[src/rtl/lut_index_encoder.sv]
// -----------------------------------------------------------------------------
// lut_index_encoder
//
// Inverse of the branch-target LUT: maps a TW-bit branch target/offset to the
// IW-bit LUT index that decodes back to it. Owns a programmable DEPTH-entry
// target table. A multi-cycle FSM walks the valid entries one per cycle. On a
// miss with allocation enabled, it appends the target as a new entry.
//
// Build option:
//   LUT_ENC_PRELOAD_EN  when defined, Reset loads the default branch set
//                       (3F0, 003, 007, 001) into entries 0-3 and sets
//                       Count=4. Otherwise Reset clears the table and sets
//                       Count=0.
//
// Ports:
//   Clk       in   rising-edge clock
//   Reset     in   synchronous, active-high
//   Req       in   start a lookup (sampled only in IDLE)
//   Target    in   TW-bit value to look up (latched on the accepting edge)
//   Alloc     in   allow append on miss (latched with Target)
//   Busy      out  high whenever the FSM is not in IDLE
//   Done      out  one-cycle pulse when Hit/Index are valid
//   Hit       out  target found or allocated (held until the next Done)
//   Index     out  resulting index, 0 on failure (held until the next Done)
//   Full      out  Count == DEPTH
//   Count     out  number of valid entries
//   RdAddr    in   debug/mirror read address
//   RdTarget  out  combinational table[RdAddr]
// -----------------------------------------------------------------------------
module lut_index_encoder #(
    parameter int DEPTH = 16,
    parameter int IW    = 4,
    parameter int TW    = 10
) (
    input  logic          Clk,
    input  logic          Reset,
    input  logic          Req,
    input  logic [TW-1:0] Target,
    input  logic          Alloc,
    output logic          Busy,
    output logic          Done,
    output logic          Hit,
    output logic [IW-1:0] Index,
    output logic          Full,
    output logic [IW:0]   Count,
    input  logic [IW-1:0] RdAddr,
    output logic [TW-1:0] RdTarget
);

    localparam logic [IW:0] C_DEPTH = (IW+1)'(DEPTH);
    localparam logic [IW:0] C_ONE   = (IW+1)'(1);

`ifdef LUT_ENC_PRELOAD_EN
    localparam logic [IW:0] C_RESET_COUNT = (IW+1)'(4);
`else
    localparam logic [IW:0] C_RESET_COUNT = '0;
`endif

    typedef enum logic [1:0] {
        S_IDLE,
        S_SEARCH,
        S_ALLOC,
        S_DONE
    } state_t;

    state_t        r_state;
    state_t        w_state_next;

    logic [TW-1:0] r_table [DEPTH];
    logic [IW:0]   r_count;
    logic [IW-1:0] r_ptr;
    logic [TW-1:0] r_target;
    logic          r_alloc;
    logic          r_hit;
    logic [IW-1:0] r_index;

    logic          w_full;
    logic          w_match;
    logic          w_last;
    logic          w_accept;
    logic          w_ptr_inc;
    logic          w_set_hit;
    logic          w_set_miss;
    logic          w_do_alloc;

    assign w_full  = (r_count == C_DEPTH);
    // An empty table has no valid entry 0, so a zero target must not match it.
    assign w_match = (r_count != '0) && (r_table[r_ptr] == r_target);
    assign w_last  = (r_count == '0) || ({1'b0, r_ptr} == (r_count - C_ONE));

    // Next-state and control decode
    always_comb begin
        w_state_next = r_state;
        w_accept     = 1'b0;
        w_ptr_inc    = 1'b0;
        w_set_hit    = 1'b0;
        w_set_miss   = 1'b0;
        w_do_alloc   = 1'b0;
        case (r_state)
            S_IDLE: begin
                if (Req) begin
                    w_accept     = 1'b1;
                    w_state_next = S_SEARCH;
                end
            end
            S_SEARCH: begin
                if (w_match) begin
                    w_set_hit    = 1'b1;
                    w_state_next = S_DONE;
                end else if (w_last) begin
                    if (r_alloc && !w_full) begin
                        w_state_next = S_ALLOC;
                    end else begin
                        w_set_miss   = 1'b1;
                        w_state_next = S_DONE;
                    end
                end else begin
                    w_ptr_inc = 1'b1;
                end
            end
            S_ALLOC: begin
                w_do_alloc   = 1'b1;
                w_state_next = S_DONE;
            end
            S_DONE: begin
                w_state_next = S_IDLE;
            end
            default: begin
                w_state_next = S_IDLE;
            end
        endcase
    end

    // State register
    always_ff @(posedge Clk) begin
        if (Reset) begin
            r_state <= S_IDLE;
        end else begin
            r_state <= w_state_next;
        end
    end

    // Request operands: only meaningful after acceptance, so no reset needed
    always_ff @(posedge Clk) begin
        if (w_accept) begin
            r_target <= Target;
            r_alloc  <= Alloc;
        end
    end

    // Table, entry count, search pointer and result registers
    always_ff @(posedge Clk) begin
        if (Reset) begin
            r_ptr   <= '0;
            r_hit   <= 1'b0;
            r_index <= '0;
            r_count <= C_RESET_COUNT;
            for (int k = 0; k < DEPTH; k++) begin
                r_table[k] <= '0;
            end
`ifdef LUT_ENC_PRELOAD_EN
            r_table[0] <= TW'(10'h3F0);
            r_table[1] <= TW'(10'h003);
            r_table[2] <= TW'(10'h007);
            r_table[3] <= TW'(10'h001);
`endif
        end else begin
            if (w_accept) begin
                r_ptr <= '0;
            end
            if (w_ptr_inc) begin
                r_ptr <= r_ptr + 1'b1;
            end
            if (w_set_hit) begin
                r_hit   <= 1'b1;
                r_index <= r_ptr;
            end
            if (w_set_miss) begin
                r_hit   <= 1'b0;
                r_index <= '0;
            end
            // ALLOC is only entered when not full, so Count[IW-1:0] is a
            // valid free slot here.
            if (w_do_alloc) begin
                r_table[r_count[IW-1:0]] <= r_target;
                r_index                  <= r_count[IW-1:0];
                r_hit                    <= 1'b1;
                r_count                  <= r_count + C_ONE;
            end
        end
    end

    assign Busy     = (r_state != S_IDLE);
    assign Done     = (r_state == S_DONE);
    assign Hit      = r_hit;
    assign Index    = r_index;
    assign Full     = w_full;
    assign Count    = r_count;
    assign RdTarget = r_table[RdAddr];

endmodule

[config.mk]
export PLATFORM = asap7
export DESIGN_NAME = lut_index_encoder
export DESIGN_NICKNAME = d
export VERILOG_FILES = /design/src/rtl/lut_index_encoder.sv
export SDC_FILE = /design/constraint.sdc
export NUM_CORES = 1
export LEC_CHECK = 0
export BUFFER_PORTS_ARGS = -buffer_cell BUFx2_ASAP7_75t_R
export CAP_MARGIN = 20
export CORE_AREA = 3 3 30.4 27.9
export CORNER = TC
export DETAILED_ROUTE_END_ITERATION = 8
export DIE_AREA = 0 0 33.4 30.9
export GPL_TIMING_DRIVEN = 0
export PLACE_DENSITY_LB_ADDON = 0.15
export SLEW_MARGIN = 20
export SYNTH_ARGS = -nofsm -noshare
export SYNTH_HDL_FRONTEND = slang
export SYNTH_SLANG_ARGS = --single-unit
[constraint.sdc]
# times in ps, capacitances in fF
create_clock -name Clk -period 851 [get_ports Clk]
set_clock_uncertainty 20 [all_clocks]
set_input_delay 42.55 -clock Clk [delete_from_list [all_inputs] [get_ports Clk]]
set_output_delay 42.55 -clock Clk [all_outputs]
set_load 0.5 [all_outputs]
# == Yosys cells after proc, flatten, opt, wreduce, memory -nomap -nowiden ==
# Memory sizes are Yosys's and may differ from the RTL's. A register that Yosys moved wholly into a read port is not among the register bits.
# Cells that the tools add are included.
# classes
addsub,3
eq_ne,8
reduce_logical,12
muxes,35
# op_table
cell,count
$mux W4,8
$mux W1,22
$eq A10 B10 Y1,1
$mux W10,1
$reduce_or A10 Y1,1
$pmux W2 S4,1
$mux W2,3
$add A5 B1 Y5 const B,1
$eq A4 B5 Y1,1
$eq A5 B5 Y1 const B,1
$logic_not A5 Y1,1
$reduce_bool A5 Y1,1
$sub A5 B1 Y5 const B,1
$add A4 B1 Y4 const B,1
$eq A2 B2 Y1 const B,2
$reduce_bool A2 Y1,2
$ne A3 B3 Y1 const B,1
$reduce_bool A3 Y1,1
$eq A2 B1 Y1 const B,1
$logic_and A1 B1 Y1,2
$logic_not A2 Y1,1
$ne A2 B2 Y1 const B,1
$reduce_and A2 Y1,1
$logic_not A1 Y1,1
$logic_or A1 B1 Y1,1
# word_totals
elab_cells,66
register_bits,27
output_inout_bits,23
in_bits,18
ramBits,160
n_memories,1
# mem_list
memory,depth,width,read_ports,rd_ports_with_merged_regs,wr,line,text
r_table,16,10,2,1,16,69,logic [TW-1:0] r_table [DEPTH];

# == Depth between registers and ports, before layout ==
# Gate-level depths: netlist (run 1).
# logic_depth
depth_word,9
depth_mapped,12
mapped_depth_nobuf,9

# == Worst setup path after synthesis (run 1) ==
# OpenSTA, ideal clock, no wires.
# synth_timing
kind,flip-flop to flip-flop
from,register (tool-made name)
to,register r_hit (netlist: Hit)
arrival_time_ps,367.2
stages_incl_launch_ff,13
n_path_buf,3
synth_period_minus_slack_ps,407.4
slack_ps,443.6
setup_ps,20.1
t_required_ps,810.9
path_cell_list,DFFHQNx1 -> BUFx6f -> BUFx12f -> BUFx12f -> AND2x2 -> AO21x1 -> AOI22x1 -> AND3x1 -> OA31x2 -> AND5x2 -> AND3x1 -> AO21x2 -> OA211x2
# synth_lines
element,line,text
end signal: assignment,155,r_hit <= 1'b0;
end signal: assignment,175,r_hit <= 1'b1;
end signal: assignment,179,r_hit <= 1'b0;
end: declaration,74,logic r_hit;

==> summary.md, run 1 <==
| Metric | Value |
|---|---|
| Worst vdd ir | `2.14 mV` |
| Fin Setup TNS | `0 ps` |
| Inserted Clock Buffers | `17` |
| Root buf cell | `BUFx8` |
| Dpl cells | `1645` |
| Slowest stage delay, CP | `64 ps` |
| Core Util, Final | `0.279` |
| Number of global-route vias before repair | `11597` |
| I/O pin total | `41` |
| Placer's final routability congestion estimate | `0.613` |
| Final Critical Period | `481 ps` |
| Die width | `33.4 µm` |
| RSZ-0062 raised after global routing | `false` |
| Most used cell, CP | `OA211x2` |
| Main flop type after synthesis | `DFFHQNx1` |
| Synth Warn # | `1` |
| Nets | `1490` |
| Post-CTS Setup Repair Bufs | `0` |
| Leakage | `0.187 µW` |
| Cell Area, Placed | `176 µm²` |
| Clock Pin Slew Worst Setup and Hold Paths | `16 ps` |
| Critical Path Start Type | `flop` |
| Worst slew pin tran | `122 ps` |
| Kind of critical path | `flop to flop` |
| Final Hold Viols | `0` |
| Clock H-tree levels | `4` |
| Fin area | `187 µm²` |
| #FFs+latches synth | `191` |
| Routed WL | `6.23 mm` |
| Crit path max-delay cell type | `DFFHQNx1` |
| Starting DRC count in detailed routing | `349` |
| Syn nets | `1398` |
| Total track usage | `0.0706` |
| CP endpoint kind | `flop` |
| Max Freq | `2080 MHz` |
| Ys async rst share | `0` |
| DRC Markers | `0` |
| Via count | `14014` |
| Synth-to-Final Area Change | `12.0%` |
| Input/output buffers | `37` |
| Final ANT Viol Nets | `0` |
| CTS tree | `built` |
| Rel. slew slack | `0.620` |
| CTS Hold Bufs | `35` |
| Power Dens Cells | `3950 nW/µm²` |
| Slew Limit Fails | `0` |
| Total gr overflow | `0` |
| Syn Inst Count | `1380` |
| Full die area | `1030 µm²` |
| Total of max-cap violations | `0` |
| Crit-path max FO | `10` |
| Die Height | `30.9 µm` |
| CP cell instances | `BUFx3 -> NOR2x1 -> OA211x2 -> OR4x1 -> NAND3x1 -> AND5x2 -> AND3x1 -> OR3x1 -> OA211x2` |
| Hold Crit Class | `primary input to flop` |
| Status | `finished clean` |
| HPWL after DPL | `4.68 mm` |
| Mean cell area of the mapped netlist | `0.121 µm²` |
| WL/cell | `3.63 µm` |
| Register area share after synthesis | `0.333` |
| PostCTS Resize Cnt | `0` |
| Setup Viol. Count Final | `0` |
| Largest delay share family, worst path | `simple AND/OR/NAND/NOR gates` |
| Fillcell total | `3092` |
| Clk sink count | `191` |
| Unique masters post-synth | `43` |
| Avg Vias per Cell | `8.18` |
| Clock Path Buffers | `2` |
| Non-Filler Instances | `1713` |
| Worst-Skew Late Latency | `89 ps` |
| Site Rows | `91` |
| Period utilization | `0.565` |
| TritonRoute pass-1 iters | `4` |
| Placeable Area | `671 µm²` |
| Worst path bufs/invs | `1` |
| Fraction of final layout cells sized beyond drive strength 1 | `0.312` |
| CP Data Arrival Time | `533 ps` |
| Mapped cell area | `167 µm²` |
| Required @ worst endpoint | `903 ps` |
| Initial Util | `0.249` |
| First-pass GRT wire length | `8.43 mm` |
| Antenna cells | `0` |
| Largest net degree at the start of global routing | `18` |
-- cell usage after synthesis (all sizes together), types with 2 or more instances --
library cell  number  area share
AO21             100       0.052
BUF              130       0.064
AOI22             12       0.010
NOR2              54       0.028
OR2               21       0.011
NAND2            146       0.076
OR4                6      0.0037
OA21              24       0.015
OA33               7      0.0061
AOI211             6      0.0063
OAI22             10      0.0087
AOI21              8      0.0056
AND5               7      0.0080
MAJ                2      0.0016
NAND3              3      0.0029
INV              122       0.032
XNOR2              6      0.0058
DFFHQN           191        0.33
OA211            127       0.089
OAI21            153        0.11
AO32               2      0.0014
OR3              182       0.095
AND2              33       0.017
OR5                2      0.0014
AND4               2      0.0012
AND3              17      0.0089
-- tightest hold or removal path: cells and delay by family --
family                 cells  cell delay (ps)
AO/OA/AOI/OAI              1               19
buffers and inverters      4               66
-- final cells by class --
cell class,instances,area [µm²],area share
clock inverter,9,1.62,0.00865
sequential,191,55.7,0.298
clock buffer,23,6.42,0.0343
buffer,130,10.7,0.0570
timing repair buffer,73,5.32,0.0284
inverter,122,5.38,0.0288
multi-input combinational,937,95.3,0.510
tap,228,6.65,0.0355
-- where the power goes --
group          switching (µW)  total (µW)  internal (µW)
clock                     122         289            167
combinational             106         166           59.6
sequential               4.08         284            280
-- routing by layer --
metal | track usage | vias to the layer above | wire length (µm)
M1 | - | 4974 | -
M2 | 0.171 | 8147 | 2720
M3 | 0.134 | 816 | 2850
M4 | 0.0232 | 77 | 523
M5 | 0.0142 | 0 | 126
M6 | 0 | 0 | 0
M7 | 0 | - | 0
-- state kept, by name (all words and copies together) (netlist names), named ones only --
register  count
r_table     160
r_target     10
Count         5
Index         4
r_ptr         4
r_state       2
Hit           1
r_alloc       1
-- path summary, 6_finish.rpt --
kind	from	endpoint	slack (ps)	cells past startpoint
max	flop	Index[0]	370	9
min	Target[5]	r_target[5]	5	5
max reg2reg	flop	Index[0]	370	9
min reg2reg	r_table[15][7]	r_table[15][7]	33	1
-- cell families after synthesis --
logic type	Yosys count	synth area share
simple gates	474	0.255
buf+inv	252	0.0960
compound gates	455	0.308
xor+xnor	6	0.00585
fa+ha+maj	2	0.00157
flops	191	0.333
-- placed cells by master, fill, tap and decap left out, types with 3 or more instances in the layout --
cell type and instances:
AND2x2 33, AND3x1 17, AND5x1 4, AND5x2 3, AO21x1 99, AOI211x1 6, AOI21x1 8, AOI22x1 12
BUFx16f 16, BUFx2 180, BUFx3 14, BUFx4f 4, BUFx6f 5, DFFHQNx1 191, INVx1 120, INVx5 3
INVx6 3, NAND2x1 146, NAND3x1 3, NOR2x1 54, OA211x2 127, OA21x2 24, OA33x2 7, OAI21x1 153
OAI22x1 10, OR2x2 21, OR3x1 182, OR4x1 6, XNOR2x2 5
-- metrics by stage --
stage                     total power (µW)  hold WS, ps  worst slack, ps
after CTS                              742         2.10              364
after global placement                 453         32.6              365
after detailed placement               452         32.5              367
after floorplan                        411         30.6              444
after global routing                   757       0.0589              353
final                                  739         4.68              370
Power figures use the tool's default switching activity.
==> inputs of run 2 (changes only) <==
- ABC_AREA: default -> 1
- CORE_AREA: 3 3 30.4 27.9 -> 3 3 30.5 28
- DIE_AREA: 0 0 33.4 30.9 -> 0 0 33.5 31
- clock period: 851 -> 445 ps (I/O delays scaled with it)
==> run 2 against run 1 <==
Against the previous run: the flow now finishes with violations (setup timing); power increased by 110%; combinational power grew 150%; hold slack better by 3.4 ps; largest cell class unchanged; largest power group unchanged.
==> summary.md, run 2 <==
| Metric | Value |
|---|---|
| Status | `finished, violations left` |
| Failing checks | `setup timing` |
| Ys async rst share | `0` |
| Yosys top cell area share | `0.330` |
| Max reg flops | `160` |
| Root buf cell | `BUFx8` |
| Site Rows | `91` |
| Hold Crit Class | `primary input to flop` |
| Worst-Skew Late Latency | `85 ps` |
| Worst min-delay path startpoint | `Reset` |
| Kind of critical path | `flop to flop` |
| Count leader, synth | `INVx1` |
| Number of global-route vias before repair | `12053` |
| Nets | `1563` |
| Fraction of final layout cells sized beyond drive strength 1 | `0.280` |
| Commonest non-fill, non-tap cell in the layout | `INVx1` |
| Leakage | `0.190 µW` |
| Clock H-tree levels | `4` |
| Largest net degree at the start of global routing | `17` |
| Die width | `33.5 µm` |
| Syn nets | `1440` |
| Total track usage | `0.0778` |
| Total gr overflow | `0` |
| CP cell instances | `BUFx6f -> BUFx12f -> BUFx12f -> NOR2x2 -> OAI21x1 -> NOR2x1 -> NOR2x1 -> NOR3x1 -> NOR2x1 -> NAND2x1 -> NOR2x1 -> NAND3x2 -> AOI21x1 -> BUFx3 -> AOI21x1 -> NOR2x2` |
| Input/output buffers | `38` |
| Reg2Reg Depth | `16` |
| CP Data Arrival Time | `497 ps` |
| Register area share after synthesis | `0.330` |
| CP endpoint kind | `flop` |
| Worst reg2reg setup slack | `-3 ps` |
| Max Freq | `2230 MHz` |
| R2r endpoint | `Index[3]` |
| Starting DRC count in detailed routing | `249` |
| Worst vdd ir | `3.60 mV` |
| Rel. slew slack | `0.653` |
| Unique masters post-synth | `32` |
| Placer's final routability congestion estimate | `0.607` |
| WL/cell | `3.90 µm` |
| Non-Filler Instances | `1786` |
| RSZ-0062 raised after global routing | `true` |
| #FFs+latches synth | `191` |
| Total of max-cap violations | `0` |
| Crit path max-delay cell type | `DFFHQNx1` |
| Mapped cell area | `169 µm²` |
| Synth Warn # | `1` |
| Final ANT Viol Nets | `0` |
| Inserted Clock Buffers | `17` |
| Final Critical Period | `448 ps` |
| Crit-path max FO | `10` |
| CTS tree | `built` |
| HPWL after DPL | `4.94 mm` |
| Hold path depth | `5` |
| Worst slew pin tran | `111 ps` |
| Commonest cells post-synth | `235 x INVx1, 191 x DFFHQNx1, 140 x AO32x1, 122 x OA21x2, 109 x NAND2x1` |
| Required @ worst endpoint | `494 ps` |
| TritonRoute pass-1 iters | `4` |
| Reg with most FFs | `r_table` |
| Final WS setup | `-2.89 ps` |
| Clock Pin Slew Worst Setup and Hold Paths | `14 ps` |
| Via count | `14930` |
| Routed WL | `6.97 mm` |
| I/O pin total | `41` |
| Slew Limit Fails | `0` |
| Synth-to-Final Area Change | `14.8%` |
| Period utilization | `1.01` |
| Power Dens Cells | `8060 nW/µm²` |
| Full die area | `1040 µm²` |
| Syn Inst Count | `1422` |
| Mean cell area of the mapped netlist | `0.119 µm²` |
| Hold Path End | `Index[0]` |
| Antenna cells | `0` |
| Final Hold Viols | `0` |
| Main flop type after synthesis | `DFFHQNx1` |
| Most used cell, CP | `NOR2x1` |
| First-pass GRT wire length | `9.17 mm` |
| Dpl ws | `-32.3 ps` |
| Dominant cell type by area after synthesis | `DFFHQNx1` |
| Initial Util | `0.250` |
| DRC Markers | `0` |
| Clk sink count | `191` |
| Dpl cells | `1688` |
| Synth area leaders | `DFFHQNx1 33%, AO32x1 9.7%, OA21x2 7.4%, AOI21x1 6.4%, INVx1 6.1%` |
| Setup Viol. Count Final | `6` |
| Clock Path Buffers | `2` |
| Placeable Area | `674 µm²` |
| Die Height | `31 µm` |
| Avg Vias per Cell | `8.36` |
| Slowest stage delay, CP | `53 ps` |
| Critical Path Start Type | `flop` |
| Most frequent cells in the layout | `234 x INVx1, 191 x DFFHQNx1, 169 x BUFx2, 140 x AO32x1, 122 x OA21x2` |
==> run 2: changes by cell type in the layout (fill, tap and decap cells not counted), moves of 29 or more <==
cell / previous run / this run
OR3x1: 182 / 26
OAI21x1: 153 / 87
AO22x1: 1 / 30
OA211x2: 127 / 2
OA21x2: 24 / 122
AOI21x1: 8 / 93
AO32x1: 2 / 140
NAND2x1: 146 / 107
INVx1: 120 / 234
==> run 2: cell type report <==
type / instances / area, µm²
Sequential cell: 191 / 55.7
Fill cell: 3220 / 480
Clock buffer: 29 / 7.63
Tap cell: 228 / 6.65
Timing Repair Buffer: 104 / 8.21
Inverter: 240 / 10.7
Buffer: 115 / 11.7
Clock inverter: 3 / 0.496
Multi-Input combinational cell: 876 / 92.7
==> run 2: worst max-delay path: cells and delay by family, from the launching register on <==
family / cells / cell delay [ps]
AOI/OAI and AO/OA: 3 / 59
buffers and inverters: 4 / 101
DFF: 1 / 53
and+or+nand+nor: 9 / 179
==> run 2: kinds of logic (layout without fill, tap and decap cells) <==
kind of cell | after synthesis | after routing | synth area share
buf+inv | 355 | 491 | 0.124
compound gates | 582 | 582 | 0.379
simple gates | 286 | 286 | 0.159
flops | 191 | 191 | 0.330
xor+xnor | 8 | 8 | 0.00760
==> run 2: timing repair <==
item | in CTS | in global routing
hold buffers | 47 | 0
resized for setup | 16 | 25
setup buffers | 3 | 14
endpoints found under the hold margin | 12 | 0
cloned | 0 | 2
endpoints found under the setup margin | 15 | 15
pin swaps | 4 | 37
==> run 2: per-layer routing <==
metal | wire length [µm] | global-route usage | vias up
M1 | - | - | 5131
M2 | 2880 | 0.187 | 8691
M3 | 3280 | 0.152 | 1027
M4 | 705 | 0.0245 | 79
M5 | 103 | 0.0122 | 2
M6 | 0 | 0 | 0
M7 | 0 | 0 | -
==> run 2: power breakdown <==
part	leakage, µW	switching [µW]	internal (µW)	total (µW)
Clock	0.0121	225	361	586
Combinational	0.136	253	155	408
Sequential	0.0419	21.4	546	567
Total	0.190	500	1060	1560
==> run 2: per-stage QoR <==
| stage | TNS, ps | power [µW] | cell area (µm²) | utilization | hold WS [ps] |
|---|---|---|---|---|---|
| 6_report | -7.28 | 1560 | 194 | 0.287 | 8.11 |
| 4_1_cts | 0 | 1550 | 191 | 0.283 | 1.18 |
| 5_1_grt | -134 | 1600 | 194 | 0.287 | 4.44 |
| 3_3_place_gp | -315 | 954 | 178 | 0.264 | 30.0 |
| 3_5_place_dp | -281 | 953 | 178 | 0.264 | 30.1 |
| 2_1_floorplan | 0 | 847 | 169 | - | 13.1 |
==> run 2: worst max-delay path by stage <==
stage	start	end	slack, ps	cells past startpoint
finish	flop	Index[3]	-3	16
global placement	flop	Index[3]	-35	15
floorplan	flop	Index[0]	45	16
global route	flop	flop	-13	15
CTS	flop	r_ptr[1]	0.1	14
detailed placement	flop	Index[0]	-32	15
